<file path="src/rtl/mips_pkg.sv">
// Shared multicycle-MIPS definitions: opcodes, next-PC select encodings and reset PC.
package mips_pkg;

   localparam int unsigned XLEN = 32;
   localparam int unsigned OP_W = 6;

   localparam logic [OP_W-1:0] OP_RTYPE = 6'b000000;
   localparam logic [OP_W-1:0] OP_J     = 6'b000010;
   localparam logic [OP_W-1:0] OP_JAL   = 6'b000011;
   localparam logic [OP_W-1:0] OP_BEQ   = 6'b000100;
   localparam logic [OP_W-1:0] OP_BNE   = 6'b000101;
   // jr is an R-type instruction; FUNCT_JR distinguishes it inside the controller
   localparam logic [OP_W-1:0] OP_JR    = 6'b000000;
   localparam logic [OP_W-1:0] FUNCT_JR = 6'b001000;
   localparam logic [OP_W-1:0] OP_ADDI  = 6'b001000;
   localparam logic [OP_W-1:0] OP_ANDI  = 6'b001100;
   localparam logic [OP_W-1:0] OP_LW    = 6'b100011;
   localparam logic [OP_W-1:0] OP_SW    = 6'b101011;

   typedef enum logic [1:0] {
      PCSRC_ALU = 2'b00,
      PCSRC_BRJ = 2'b01,
      PCSRC_REG = 2'b10,
      PCSRC_RSV = 2'b11
   } pcsrc_e;

   localparam logic [XLEN-1:0] RESET_PC_DEFAULT = 32'h0000_0000;

   function automatic logic is_jump(input logic [OP_W-1:0] op);
      return (op == OP_J) || (op == OP_JAL);
   endfunction

endpackage

</file>
<file path="src/rtl/pc_ir_sequencer_if.sv">
// Controller/memory-facing signal bundle of the PC/IR register stage.
interface pc_ir_sequencer_if #(
   parameter int unsigned COUNT_W = 32
);
   logic                 pc_write;
   logic                 pc_write_condition_beq;
   logic                 pc_write_condition_bne;
   logic                 zero;
   mips_pkg::pcsrc_e     pcsrc;
   logic                 IorD;
   logic                 IR_write;
   logic [31:0]          alu_result;
   logic [31:0]          reg_a;
   logic [31:0]          mem_rdata;

   logic [31:0]          pc;
   logic [31:0]          mem_addr;
   logic [31:0]          ir;
   logic [5:0]           opcode;
   logic [31:0]          mdr;
   logic [31:0]          alu_out;
   logic [COUNT_W-1:0]   fetch_count;
   logic [COUNT_W-1:0]   cycle_count;
   logic                 misalign_err;

   modport master (
      output pc_write, pc_write_condition_beq, pc_write_condition_bne, zero,
             pcsrc, IorD, IR_write, alu_result, reg_a, mem_rdata,
      input  pc, mem_addr, ir, opcode, mdr, alu_out, fetch_count, cycle_count,
             misalign_err
   );

   modport slave (
      input  pc_write, pc_write_condition_beq, pc_write_condition_bne, zero,
             pcsrc, IorD, IR_write, alu_result, reg_a, mem_rdata,
      output pc, mem_addr, ir, opcode, mdr, alu_out, fetch_count, cycle_count,
             misalign_err
   );
endinterface

</file>
<file path="src/rtl/pc_ir_sequencer_pc_next_sel.sv">
// Next-PC target mux, PC load enable and misaligned-target detection.
module pc_next_sel
   import mips_pkg::*;
(
   input  logic [3:0]  pc_hi,
   input  logic [31:0] ir,
   input  logic [31:0] alu_result,
   input  logic [31:0] alu_out,
   input  logic [31:0] reg_a,
   input  pcsrc_e      pcsrc,
   input  logic        pc_write,
   input  logic        beq,
   input  logic        bne,
   input  logic        zero,
   output logic        load_c,
   output logic [31:0] target_c,
   output logic        misalign_c
);

   logic [31:0] raw;
   logic        pc_en;

   // Jump targets are built from the pre-edge ir and pc, never the incoming word
   always_comb begin
      raw = alu_result;
      case (pcsrc)
         PCSRC_ALU: raw = alu_result;
         PCSRC_BRJ: raw = is_jump(ir[31:26]) ? {pc_hi, ir[25:0], 2'b00} : alu_out;
         PCSRC_REG: raw = reg_a;
         default:   raw = alu_result;
      endcase
   end

   assign pc_en      = pc_write | (beq & zero) | (bne & ~zero);
   assign load_c     = pc_en & (pcsrc != PCSRC_RSV);
   assign target_c   = {raw[31:2], 2'b00};
   assign misalign_c = load_c & (raw[1:0] != 2'b00);

endmodule

</file>
<file path="src/rtl/pc_ir_sequencer.sv">
// Multicycle datapath register stage: PC, IR, MDR, ALUOut plus bring-up debug counters.
module pc_ir_sequencer
   import mips_pkg::*;
#(
   parameter logic [31:0] RESET_PC = RESET_PC_DEFAULT,
   parameter int unsigned COUNT_W  = 32
) (
   input  logic              clk,
   input  logic              reset,
   pc_ir_sequencer_if.slave  bus
);

   logic [31:0]        pc_q;
   logic [31:0]        ir_q;
   logic [31:0]        mdr_q;
   logic [31:0]        alu_out_q;
   logic [COUNT_W-1:0] fetch_q;
   logic [COUNT_W-1:0] cycle_q;
   logic               misalign_q;

   logic               load_c;
   logic [31:0]        target_c;
   logic               misalign_c;

   pc_next_sel u_pc_next_sel (
      .pc_hi      (pc_q[31:28]),
      .ir         (ir_q),
      .alu_result (bus.alu_result),
      .alu_out    (alu_out_q),
      .reg_a      (bus.reg_a),
      .pcsrc      (bus.pcsrc),
      .pc_write   (bus.pc_write),
      .beq        (bus.pc_write_condition_beq),
      .bne        (bus.pc_write_condition_bne),
      .zero       (bus.zero),
      .load_c     (load_c),
      .target_c   (target_c),
      .misalign_c (misalign_c)
   );

   // MDR and ALUOut capture every cycle; PC/IR only on their strobes
   always_ff @(posedge clk or posedge reset) begin
      if (reset) begin
         pc_q       <= RESET_PC;
         ir_q       <= '0;
         mdr_q      <= '0;
         alu_out_q  <= '0;
         fetch_q    <= '0;
         cycle_q    <= '0;
         misalign_q <= 1'b0;
      end else begin
         mdr_q     <= bus.mem_rdata;
         alu_out_q <= bus.alu_result;
         cycle_q   <= cycle_q + COUNT_W'(1);
         if (load_c) pc_q <= target_c;
         if (misalign_c) misalign_q <= 1'b1;
         if (bus.IR_write) begin
            ir_q    <= bus.mem_rdata;
            fetch_q <= fetch_q + COUNT_W'(1);
         end
      end
   end

   assign bus.pc           = pc_q;
   assign bus.ir           = ir_q;
   assign bus.mdr          = mdr_q;
   assign bus.alu_out      = alu_out_q;
   assign bus.fetch_count  = fetch_q;
   assign bus.cycle_count  = cycle_q;
   assign bus.misalign_err = misalign_q;
   assign bus.mem_addr     = bus.IorD ? alu_out_q : pc_q;
   assign bus.opcode       = ir_q[31:26];

endmodule

</file>
<file path="src/flat_wrapper.sv">
// flat-port wrapper written by rule: the top's interface ports become plain ports
module pc_ir_sequencer_flat import mips_pkg::*;
#(
   parameter logic [31:0] RESET_PC = RESET_PC_DEFAULT,
   parameter int unsigned COUNT_W  = 32
)
  (clk, reset, bus_pc_write, bus_pc_write_condition_beq, bus_pc_write_condition_bne, bus_zero, bus_pcsrc, bus_IorD, bus_IR_write, bus_alu_result, bus_reg_a, bus_mem_rdata, bus_pc, bus_mem_addr, bus_ir, bus_opcode, bus_mdr, bus_alu_out, bus_fetch_count, bus_cycle_count, bus_misalign_err);
  pc_ir_sequencer_if #(.COUNT_W(COUNT_W)) bus_i ();
  input  logic clk;
  input  logic reset;
  input wire logic [$bits(bus_i.pc_write)-1:0] bus_pc_write;
  input wire logic [$bits(bus_i.pc_write_condition_beq)-1:0] bus_pc_write_condition_beq;
  input wire logic [$bits(bus_i.pc_write_condition_bne)-1:0] bus_pc_write_condition_bne;
  input wire logic [$bits(bus_i.zero)-1:0] bus_zero;
  input wire logic [$bits(bus_i.pcsrc)-1:0] bus_pcsrc;
  input wire logic [$bits(bus_i.IorD)-1:0] bus_IorD;
  input wire logic [$bits(bus_i.IR_write)-1:0] bus_IR_write;
  input wire logic [$bits(bus_i.alu_result)-1:0] bus_alu_result;
  input wire logic [$bits(bus_i.reg_a)-1:0] bus_reg_a;
  input wire logic [$bits(bus_i.mem_rdata)-1:0] bus_mem_rdata;
  output wire logic [$bits(bus_i.pc)-1:0] bus_pc;
  output wire logic [$bits(bus_i.mem_addr)-1:0] bus_mem_addr;
  output wire logic [$bits(bus_i.ir)-1:0] bus_ir;
  output wire logic [$bits(bus_i.opcode)-1:0] bus_opcode;
  output wire logic [$bits(bus_i.mdr)-1:0] bus_mdr;
  output wire logic [$bits(bus_i.alu_out)-1:0] bus_alu_out;
  output wire logic [$bits(bus_i.fetch_count)-1:0] bus_fetch_count;
  output wire logic [$bits(bus_i.cycle_count)-1:0] bus_cycle_count;
  output wire logic [$bits(bus_i.misalign_err)-1:0] bus_misalign_err;
  assign bus_i.pc_write = bus_pc_write;
  assign bus_i.pc_write_condition_beq = bus_pc_write_condition_beq;
  assign bus_i.pc_write_condition_bne = bus_pc_write_condition_bne;
  assign bus_i.zero = bus_zero;
  assign bus_i.pcsrc = bus_pcsrc;
  assign bus_i.IorD = bus_IorD;
  assign bus_i.IR_write = bus_IR_write;
  assign bus_i.alu_result = bus_alu_result;
  assign bus_i.reg_a = bus_reg_a;
  assign bus_i.mem_rdata = bus_mem_rdata;
  assign bus_pc = bus_i.pc;
  assign bus_mem_addr = bus_i.mem_addr;
  assign bus_ir = bus_i.ir;
  assign bus_opcode = bus_i.opcode;
  assign bus_mdr = bus_i.mdr;
  assign bus_alu_out = bus_i.alu_out;
  assign bus_fetch_count = bus_i.fetch_count;
  assign bus_cycle_count = bus_i.cycle_count;
  assign bus_misalign_err = bus_i.misalign_err;
  pc_ir_sequencer #(.RESET_PC(RESET_PC), .COUNT_W(COUNT_W)) u_core (.clk(clk), .reset(reset), .bus(bus_i));
endmodule
</file>
<file path="config.mk">
export PLATFORM = asap7
export DESIGN_NAME = pc_ir_sequencer_flat
export DESIGN_NICKNAME = d
export VERILOG_FILES = /design/src/rtl/mips_pkg.sv /design/src/rtl/pc_ir_sequencer_if.sv /design/src/rtl/pc_ir_sequencer_pc_next_sel.sv /design/src/rtl/pc_ir_sequencer.sv /design/src/flat_wrapper.sv
export SDC_FILE = /design/constraint.sdc
export NUM_CORES = 1
export LEC_CHECK = 0
export BUFFER_PORTS_ARGS = -buffer_cell BUFx2_ASAP7_75t_R
export CAP_MARGIN = 20
export CORE_MARGIN = 2
export CORE_UTILIZATION = 30
export CORNER = BC
export CTS_CLUSTER_DIAMETER = 40
export DETAILED_ROUTE_END_ITERATION = 16
export SETUP_SLACK_MARGIN = 10.0
export SYNTH_ARGS = -nofsm -noshare
export SYNTH_HDL_FRONTEND = slang
export SYNTH_SLANG_ARGS = --single-unit
export TNS_END_PERCENT = 1
</file>
<file path="constraint.sdc">
# times in ps, capacitances in fF
create_clock -name clk -period 435 [get_ports clk]
set_clock_uncertainty 20 [all_clocks]
set_input_delay 87 -clock clk [delete_from_list [all_inputs] [get_ports clk]]
set_output_delay 87 -clock clk [all_outputs]
set_load 2 [all_outputs]
</file>
=== Word-level counts from Yosys, hierarchy flattened ===
Index checks and enable logic that the tools add are counted.

* $add $sub $neg: 2
* Equal/unequal tests: 6
* Mux-type cells: 3
* Bitwise logic cells: 7
* Reductions and logical operators: 3

{| class="wikitable"
|+ Operators by type and width
! kind !! count
|-
| $add A32 B1 Y32 const B || 2
|-
| $mux W32 || 2
|-
| $pmux W32 S2 || 1
|-
| $eq A6 B2 Y1 const B || 2
|-
| $and A1 B1 Y1 || 4
|-
| $ne A2 B2 Y1 const B || 2
|-
| $eq A2 B1 Y1 const B || 1
|-
| $eq A2 B2 Y1 const B || 1
|-
| $or A1 B1 Y1 || 2
|-
| $reduce_and A2 Y1 || 1
|-
| $reduce_bool A2 Y1 || 1
|-
| $logic_or A1 B1 Y1 || 1
|-
| $not A1 Y1 || 1
|}

* Register bits after elaboration: 191
* Bits of input ports: 106
* Logic and storage cells: 29

=== Longest topological paths before layout ===
Gate-level depths: netlist of run 1.

* Depth after elaboration: 6
* Mapped depth: 7
* Gate-level depth less buffers: 5

=== Cells and area by module ===
From an unflattened synthesis of run 1, not the netlist that was laid out.

* Cells, all modules: 1026
* Area, all modules: 143.394 um2

{| class="wikitable"
|+ By module, submodules not included
! module !! instances !! cells each !! area each (um2)
|-
| pc_ir_sequencer || 1 || 799 || 122.108
|-
| pc_next_sel || 1 || 227 || 21.287
|}

=== Least setup slack after synthesis of run 1 ===
OpenSTA, ideal clock, no wires.

* Path type: input to output
* Start point: input bus_IorD
* End point: output bus_mem_addr[10]
* Arrival time: 163.7 ps
* Data required time: 328.0 ps
* Path slack: 164.3 ps
* Stages on the path: 4
* Buffers on the path: 2
* Cell sequence: BUFx2 > BUFx2 > NAND2x1 > OA21x2

* Word-level cells in the longest chain between the ends: 1

{| class="wikitable"
|+ RTL lines
! item !! line !! text
|-
| start, declared || flat_wrapper.sv:16 || <nowiki>input wire logic [$bits(bus_i.IorD)-1:0] bus_IorD;</nowiki>
|-
| $mux W32 || pc_ir_sequencer.sv:71 || <nowiki>assign bus.mem_addr = bus.IorD ? alu_out_q : pc_q;</nowiki>
|-
| end, declared || flat_wrapper.sv:22 || <nowiki>output wire logic [$bits(bus_i.mem_addr)-1:0] bus_mem_addr;</nowiki>
|}

Every way passes these cells.

=== Final worst setup path of run 1 ===
* Start point: input bus_IorD
* End point: output bus_mem_addr[13]

The elaborated chain is that of the path after synthesis.

==> results of run 1 <==
flip-flops by register name (all words and copies together) (netlist names):
name,count
u_core.bus.alu_out,32
u_core.bus.cycle_count,32
u_core.bus.fetch_count,32
u_core.bus.ir,32
u_core.bus.mdr,32
u_core.bus.pc,30
u_core.bus.misalign_err,1
per-stage QoR:
stage / power [mW] / area (µm²) / utilization (%)
after floorplan: 0.930 / 146 / -
after global placement: 1.08 / 172 / 38.4
after detailed placement: 1.08 / 172 / 38.4
after CTS: 1.82 / 180 / 40.0
after global routing: 1.88 / 183 / 40.7
final: 1.81 / 183 / 40.7
power groups by stage:
stage	clock network, mW	logic [mW]	registers, mW
floorplan	0	0.270	0.660
global placement	0	0.409	0.666
detailed placement	0	0.412	0.666
CTS	0.751	0.413	0.657
global route	0.776	0.439	0.660
finish	0.739	0.416	0.655
kinds of logic after synthesis:
kind of cell,count (synthesis),synth area share (%)
AND/OR/NAND/NOR,272,18.0
buffers and inverters,247,8.95
flip-flops,191,52.8
AO/OA/AOI/OAI,173,14.7
XOR/XNOR,47,5.50
other,2,0.0638
routing by layer:
metal / GRT usage [%] / wire, µm / vias to the layer above
M1: - / - / 3843
M6: 0 / 0 / 4
M7: 0 / 0 / -
M3: 12.9 / 1700 / 680
M2: 16.0 / 1530 / 5689
M5: 3.10 / 251 / 4
M4: 4.98 / 535 / 187
layout by cell type, fill, tap and decap left out, types with 31 or more instances in the layout:
cell and count:
XNOR2x2 46, NAND2x1 66, AOI22x1 31, DFFASRHQNx1 191, OA21x2 64, AND2x2 88
INVx1 197, BUFx2 374, OR3x1 53, AOI21x1 36, TIEHIx1 191
area by class of cell:
cell class	instances	area share, %
flip-flops and latches	191	39.6
well taps	156	2.49
repair buffers	387	15.8
multi-input cells	492	28.7
clock buffers	27	3.81
clock inverters	5	0.263
inverters	199	4.79
tie cells	193	4.62
what timing repair did:
item / in CTS / in global routing
setup endpoints to repair: 0 / 0
hold buffers: 2 / 36
hold endpoints to repair: 2 / 36
critical path, delay by kind of cell:
kind | cells | cell delay (ps)
buffers and inverters | 3 | 93
AOI/OAI and AO/OA | 1 | 17
and+or+nand+nor | 1 | 13
how the worst max path moves through the flow:
| stage | cells past startpoint | from | slack (ps) | to |
|---|---|---|---|---|
| floorplan | 1 | reset | 152 | u_core.bus.alu_out[0] |
| global placement | 5 | bus_IorD | 109 | bus_mem_addr[16] |
| detailed placement | 5 | bus_IorD | 109 | bus_mem_addr[14] |
| CTS | 5 | bus_IorD | 109 | bus_mem_addr[14] |
| global route | 5 | bus_IorD | 104 | bus_mem_addr[14] |
| finish | 5 | bus_IorD | 110 | bus_mem_addr[13] |
==> reports/summary.txt, run 1 <==
Iteration-0 DRC Markers -> 137
Hold path start -> bus_mem_rdata[1]
Final setup violation count -> 0
Remaining DRCs -> 0
Crit path max-delay cell type -> BUFx3
Cts bufs inserted -> 17
Post-DP HPWL -> 3.14 mm
Place WS -> 109 ps
CTS resizes -> 0
IO Port Bufs -> 334
Final worst path period share -> 74.7%
Critical R2R Launch -> u_core.bus.cycle_count[0]
Top_reg_cell synth -> DFFASRHQNx1
Distinct cells, synth -> 28
Endpoints failing hold -> 0
Delay of the slowest critical-path stage -> 41 ps
Area grow syn2layout -> 33.3%
Startpoint Class -> input port
Yosys top cell by area -> DFFASRHQNx1
Slew HR -> 40.4%
Clock Power Share -> 40.8%
Seq cells post-synth -> 191
Antenna cells -> 0
Clock tree buffer depth -> 2
Die Span Y -> 25.4 µm
HP Class -> in2reg
Area of the multi-input gates -> 52.4 µm²
Cell Area, Synth -> 137 µm²
R2r worst-path depth -> 5
Most numerous cell in the Yosys netlist -> INVx1
Switching power -> 553 µW
Vias -> 10.4k
PwrDens -> 9900 nW/µm²
Peak VDD IR -> 4.82 mV
CTS tree -> done
Status -> completed
RR Endpoint -> u_core.bus.cycle_count[29]
Fin. max-slew vios -> 0
Share of layout cells above drive strength 1 -> 44.6%
Reg power frac -> 36.2%
Clk sink count -> 191
Area share of the largest cell type after synthesis -> 52.8%
GRT Util Overall -> 7.42%
Initial Util -> 30.5%
Yosys warning total -> 1
Pleak -> 91.2 nW
Detailed Route WL -> 4.02 mm
Synth top area cells -> DFFASRHQNx1, INVx1, AND2x2
Fin cells -> 1,650
CTS Root Cell -> BUFx8
CP cell instances -> BUFx2 > BUFx3 > NAND2x1 > OA21x2 > BUFx2
Hold WS -> 5.90 ps
Site Rows -> 78
Pint -> 1.26 mW
Synth cell count leaders -> INVx1, DFFASRHQNx1, AND2x2
CP required -> 328 ps
Detailed Routing Iterations Pass 1 -> 4
Syn Inst Count -> 932
DIE AREA -> 644 µm²
Avg WL per Cell -> 2.43 µm
Critical path arrival -> 218 ps
Final WS setup -> 110 ps
CTS H-tree lvls -> 4
Placed cells -> 1,579
Max Fclk -> 3080 MHz
Worst-Skew Late Latency -> 66 ps
Max_cap viols -> 0
Reg2reg setup slack -> 146 ps
FF+latch area -> 72.4 µm²
Crit path time final -> 325 ps
CP most frequent cell -> BUFx2
Setup_tns -> 0 ps
Seq/Total Area, Yosys -> 52.8%
Fraction of registers with async set/reset -> 100%
First-pass GRT wire length -> 5.89 mm
Mapped Avg Cell Area -> 0.147 µm²
Post-route ant nets -> 0
Via density -> 6.31
Largest fanout on the critical path -> 33
Chip width -> 25.4 µm
Vias in the first global route -> 9,454
Core area -> 449 µm²
Hold EP -> u_core.bus.mdr[1]
Setup Crit Path Kind -> in2out
Worst setup EP type -> primary output
Post-CTS Setup Inserts -> 0
Worst Hold Path Cells -> 1
GPL Wtd Cong -> 0.550
Nets -> 1,587
Filler Cell Count -> 2,255
Clock slew seen by the registers of the worst setup and hold paths -> 12 ps
Io pins -> 337
Comb power frac -> 23.0%
GRT Residual Overflow -> 0
Largest net degree at the start of global routing -> 99
Worst-Margin Slew -> 191 ps
Sw frac -> 30.5%
RSZ-0062 raised after global routing -> no
Power figures use the tool's default switching activity.
==> run 2: changes to the inputs <==
Clock period 435 ps to 339 ps, I/O delays scaled along.
==> run 2 against run 1 <==
Sequential share of layout area is 1.5 points lower. Global-route usage increased by 0.15 points. Hold slack better by 2.1 ps. Critical path type unchanged. Cell count is 5.9% higher. Largest power group unchanged. Largest cell class unchanged.
==> reports/summary.txt, run 2 (synthesis results as in run 1) <==
CP cell instances -> BUFx2 > BUFx6f > NAND2x1 > OA21x2 > BUFx2
CTS tree -> done
Most common cell after layout, fill and taps aside -> BUFx2
Post-CTS Setup Inserts -> 0 (unchanged)
Pleak -> 95.4 nW (+4.6%)
CP required -> 251 ps (-77 ps)
Post-route ant nets -> 0 (unchanged)
Setup_tns -> 0 ps (unchanged)
Placed cells -> 1,587 (+0.51%)
Largest net degree at the start of global routing -> 66 (-33%)
Slew HR -> 9.00% (-31 points)
M4 Wirelength -> 524 µm (-2.1%)
Max Fclk -> 3660 MHz
Clock slew seen by the registers of the worst setup and hold paths -> 11 ps (about the same)
Place WS -> 69.2 ps (-39.9 ps)
RSZ-0062 raised after global routing -> no
CTS H-tree lvls -> 4 (unchanged)
Chip width -> 25.4 µm (unchanged)
Crit path max-delay cell type -> BUFx2
Via density -> 6.20 (-1.7%)
Avg WL per Cell -> 2.33 µm (-4.1%)
Status -> completed
Vias -> 10.8k (+4.1%)
Final worst path period share -> 80.6%
HP Class -> in2reg
Setup Crit Path Kind -> in2out
Max_cap viols -> 0 (unchanged)
Worst-Skew Late Latency -> 63 ps (-2 ps)
Clk sink count -> 191 (unchanged)
Hold WS -> 8.00 ps (+2.10 ps)
Core area -> 449 µm² (unchanged)
GRT Util Overall -> 7.57% (+0.15 points)
Detailed Routing Iterations Pass 1 -> 3 (-1)
Detailed Route WL -> 4.08 mm (+1.6%)
Peak VDD IR -> 5.11 mV (+5.9%)
Antenna cells -> 0 (unchanged)
PwrDens -> 12,200 nW/µm² (+24%)
Remaining DRCs -> 0 (unchanged)
Delay of the slowest critical-path stage -> 31 ps (-10 ps)
M2 wire length -> 1.51 mm (-1.6%)
Vias in the first global route -> 10.2k (+8.0%)
Worst setup EP type -> primary output
GPL Wtd Cong -> 0.562 (+2.3%)
Clock tree buffer depth -> 2 (unchanged)
Crit path from -> bus_IorD
Nets -> 1,685 (+6.2%)
GRT Residual Overflow -> 0 (unchanged)
Fin. max-slew vios -> 0 (unchanged)
Cts bufs inserted -> 17 (unchanged)
Worst-Margin Slew -> 291 ps (+101 ps)
Site Rows -> 78 (unchanged)
Final WS setup -> 65.7 ps (-44.3 ps)
First-pass GRT wire length -> 6.09 mm (+3.5%)
Endpoints failing hold -> 0 (unchanged)
Critical path arrival -> 185 ps (-33 ps)
Total power -> 2.32 mW (+28%)
Iteration-0 DRC Markers -> 246 (+80%)
Crit path time final -> 273 ps
Final setup violation count -> 0 (unchanged)
Area grow syn2layout -> 38.5%
Initial Util -> 30.5% (unchanged)
Io pins -> 337 (unchanged)
Routed wl M3 -> 1.81 mm (+6.7%)
DIE AREA -> 644 µm² (unchanged)
Critical R2R Launch -> u_core.bus.cycle_count[0]
CTS Root Cell -> BUFx8
Hold path start -> bus_mem_rdata[27]
Most frequent cells in the layout -> BUFx2, INVx1, DFFASRHQNx1, TIEHIx1, AND2x2
Fin cells -> 1,747 (+5.9%)
Die Span Y -> 25.4 µm (unchanged)
IO Port Bufs -> 334 (unchanged)
CP most frequent cell -> BUFx2
Startpoint Class -> input port
Post-DP HPWL -> 3.19 mm (+1.4%)
Share of layout cells above drive strength 1 -> 48.0% (+3.4 points)
Largest fanout on the critical path -> 19 (-42%)
[run 2: cell types whose count changed in the layout (fill, tap and decap cells not counted), moves of 2 or more]
| cell | previous run | this run |
|---|---|---|
| INVx3 | 0 | 3 |
| BUFx6f | 3 | 5 |
| BUFx3 | 11 | 17 |
| BUFx2 | 374 | 463 |
| BUFx8 | 7 | 3 |
[run 2: metrics by stage]
step / instance area [µm²] / utilization, %
CTS: 190 / 42.3
detailed placement: 173 / 38.5
global placement: 173 / 38.5
global route: 190 / 42.3
finish: 190 / 42.3
floorplan: 146 / -
[run 2: worst paths after layout]
check / end / depth (start not counted) / slack (ps)
max: bus_mem_addr[6] / 5 / 66
min in group asynchronous: u_core.bus.cycle_count[16] / 3 / 8
max in group asynchronous: u_core.bus.mdr[24] / 4 / 165
max reg2reg: u_core.bus.cycle_count[31] / 6 / 74
min: u_core.bus.mdr[27] / 3 / 8
min reg2reg: u_core.bus.pc[20] / 1 / 19
[run 2: what timing repair did]
| action | 4_1_cts | 5_1_grt |
|---|---|---|
| gates resized for setup | 0 | 0 |
| hold endpoints to repair | 103 | 0 |
| hold buffers | 129 | 0 |
[run 2: critical path: cells and delay by family]
family	cells	cell delay, ps
compound gates	1	17
simple gates	1	13
buf+inv	3	73
[run 2: final cells by class]
class	count	area [µm²]
Fill cell	2251	259
Clock inverter	9	1.04
Inverter	199	8.76
Sequential cell	191	72.4
Clock buffer	22	6.36
Multi-Input combinational cell	492	52.4
Tie cell	193	8.44
Tap cell	156	4.55
Timing Repair Buffer	485	36.0
[run 2: where the power goes]
group	total, mW	switching [mW]	internal (mW)	leakage [nW]
clock network	0.923	0.368	0.555	6.99
logic	0.558	0.281	0.277	66.1
registers	0.842	0.0762	0.765	22.3
[run 2: routing by layer]
layer | global-route usage [%] | share of wire [%] | vias up
M7 | 0 | 0 | -
M6 | 0 | 0 | 2
M5 | 2.96 | 5.8 | 2
M4 | 4.56 | 13 | 182
M3 | 13.8 | 44 | 708
M2 | 16.1 | 37 | 5897
M1 | - | - | 4038
==> run 3: changes to the inputs <==
Clock period 339 ps to 247 ps, I/O delays scaled along.
==> run 3 against run 2 <==
The flow now finishes with violations (negative setup slack). Core utilization increased by 2.5 points. Hold slack got worse by 4.0 ps. Flip-flop and latch count unchanged. Cell count increased by 8.2%. Sequential share of layout area decreased by 2.1 points. Final area increased by 5.8%. Clock-buffer cell count increased by 1. First-iteration DRC count decreased by 11%. Via count increased by 6.0%. Clock power increased by 31%. Die area unchanged.
==> reports/summary.txt, run 3 (synthesis results as in run 1) <==
Endpoints failing hold -> 0 (unchanged)
Post-route ant nets -> 0 (unchanged)
First-pass GRT wire length -> 6.30 mm (+3.4%)
Most frequent cells in the layout -> BUFx2, INVx1, DFFASRHQNx1, TIEHIx1, AND2x2
Vias -> 11.5k (+6.0%)
Final setup violation count -> 1 (+1)
Die Span Y -> 25.4 µm (unchanged)
Slew HR -> 42.5% (+34 points)
Via density -> 6.08 (-2.0%)
Hold EP -> u_core.bus.mdr[31]
Worst setup EP type -> flop
Nets -> 1,828 (+8.5%)
Antenna cells -> 0 (unchanged)
CTS tree -> done
Final design utilization -> 44.8% (+2.5 points)
Site Rows -> 78 (unchanged)
Cts bufs inserted -> 17 (unchanged)
Sw frac -> 31.3% (+0.050 points)
Setup Crit Path Kind -> reg2reg
CTS Root Cell -> BUFx8
Global routing usage on M3 -> 14.6% (+0.72 points)
Most common cell after layout, fill and taps aside -> BUFx2
Largest fanout on the critical path -> 5 (-14)
Remaining DRCs -> 0 (unchanged)
DIE AREA -> 644 µm² (unchanged)
Clock slew seen by the registers of the worst setup and hold paths -> 11 ps (about the same)
Worst-Margin Slew -> 184 ps (-107 ps)
Pleak -> 105 nW (+9.9%)
Detailed Routing Iterations Pass 1 -> 4 (+1)
Reg power frac -> 35.6% (-0.6 points)
GR peak layer -> M2
Worst-Skew Late Latency -> 65 ps (about the same)
Chip width -> 25.4 µm (unchanged)
Detailed Route WL -> 4.21 mm (+3.2%)
Hold path start -> bus_mem_rdata[31]
CTS H-tree lvls -> 4 (unchanged)
Vias in the first global route -> 10.8k (+5.5%)
Io pins -> 337 (unchanged)
Initial Util -> 30.5% (unchanged)
RSZ-0062 raised after global routing -> yes
Crit path time final -> 247 ps
M2 usage -> 16.5% (+0.36 points)
Reg2reg setup slack -> -0.05 ps (-74 ps)
Comb power frac -> 26.6% (+2.6 points)
Place WS -> 2.33 ps (-66.9 ps)
RR Endpoint -> u_core.bus.cycle_count[29]
GRT Residual Overflow -> 0 (unchanged)
Setup_tns -> -0.0496 ps (-0.0496 ps)
CP required -> 284 ps (+33 ps)
Fin. max-slew vios -> 0 (unchanged)
Clk sink count -> 191 (unchanged)
Status -> complete, but fails checks
Max Fclk -> 4050 MHz
Placed cells -> 1,616 (+1.8%)
Final WS setup -> -0.0496 ps (-65.8 ps)
R2r worst-path depth -> 5 (-1)
IO Port Bufs -> 334 (unchanged)
Clock tree buffer depth -> 2 (unchanged)
Switching power -> 1.00 mW (+38%)
Area grow syn2layout -> 46.6%
Total power -> 3.21 mW (+38%)
GPL Wtd Cong -> 0.559 (-0.66%)
Post-DP HPWL -> 3.18 mm (-0.25%)
M4 usage -> 4.64% (+0.078 points)
Failing checks -> negative setup slack
Largest net degree at the start of global routing -> 66 (unchanged)
Avg WL per Cell -> 2.23 µm (-4.6%)
Filler Cell Count -> 2,142 (-4.8%)
Peak VDD IR -> 6.37 mV (+25%)
Pint -> 2.21 mW (+38%)
Final worst path period share -> 100%
Clock Power Share -> 37.8% (-2.0 points)
Critical path arrival -> 284 ps (+98 ps)
Worst Hold Path Cells -> 4 (+1)
Share of layout cells above drive strength 1 -> 52.5% (+4.5 points)
GRT Util Overall -> 7.84% (+0.27 points)
Fin cells -> 1,890 (+8.2%)
Startpoint Class -> flop
PwrDens -> 16,000 nW/µm² (+31%)
Iteration-0 DRC Markers -> 219 (-11%)
HP Class -> in2reg
Max_cap viols -> 0 (unchanged)
Critical R2R Launch -> u_core.bus.cycle_count[0]
Core area -> 449 µm² (unchanged)
## run 3: cell types whose count changed in the layout (fill, tap and decap cells not counted), sizes merged
cell,before,now
BUF,507,651
CKINVDC,1,0
## run 3: how the worst max path moves through the flow
| stage | start | to | slack, ps | cells past startpoint |
|---|---|---|---|---|
| 6_report | u_core.bus.cycle_count[0] | u_core.bus.cycle_count[29] | -0.05 | 5 |
| 5_1_grt | u_core.bus.cycle_count[0] | u_core.bus.cycle_count[29] | -2 | 5 |
| 4_1_cts | u_core.bus.cycle_count[4] | u_core.bus.cycle_count[29] | -0.3 | 5 |
| 3_5_place_dp | u_core.bus.cycle_count[3] | u_core.bus.cycle_count[23] | 2 | 7 |
| 3_3_place_gp | u_core.bus.cycle_count[3] | u_core.bus.cycle_count[31] | 4 | 6 |
| 2_1_floorplan | u_core.bus.cycle_count[0] | u_core.bus.cycle_count[29] | -8 | 6 |
## run 3: layer usage
layer  wire length [µm]  part of all wire, %
M2                 1530                   36
M3                 1890                   45
M4                  552                   13
M5                  242                  5.7
M6                    0                    0
M7                    0                    0
## run 3: critical path: stages (launching register included)
cell	delay, ps
DFFASRHQNx1	43
OR5x1	37
OR4x1	37
OR4x2	41
OR4x1	31
OA211x2	28
## run 3: area by class of cell
class | instances | area, µm² | area share, %
Sequential cell | 191 | 72.4 | 36.0
Multi-Input combinational cell | 492 | 52.6 | 26.2
Timing Repair Buffer | 628 | 47.4 | 23.6
Inverter | 199 | 8.76 | 4.36
Tie cell | 193 | 8.44 | 4.20
Clock buffer | 23 | 6.15 | 3.06
Tap cell | 156 | 4.55 | 2.26
Clock inverter | 8 | 0.685 | 0.341
## run 3: power groups by stage
stage	clock network, mW	logic, mW	registers [mW]
3_3_place_gp	0	0.770	1.16
2_1_floorplan	0	0.475	1.16
6_report	1.21	0.854	1.14
5_1_grt	1.28	0.898	1.15
4_1_cts	1.24	0.855	1.14
3_5_place_dp	0	0.772	1.16
## run 3: metrics by stage
stage | hold WS, ps | instance area, µm²
detailed placement | 18.5 | 176
global placement | 18.2 | 176
CTS | 0.0941 | 200
floorplan | 17.2 | 146
finish | 3.98 | 201
global route | 0.0695 | 201
## run 3: timing repair
item                                   4_1_cts  5_1_grt
pin swaps                                   31       40
setup endpoints to repair                   23       27
endpoints found under the hold margin      158        9
gates resized for setup                      7        2
setup buffers                                2        1
hold buffers                               231        9
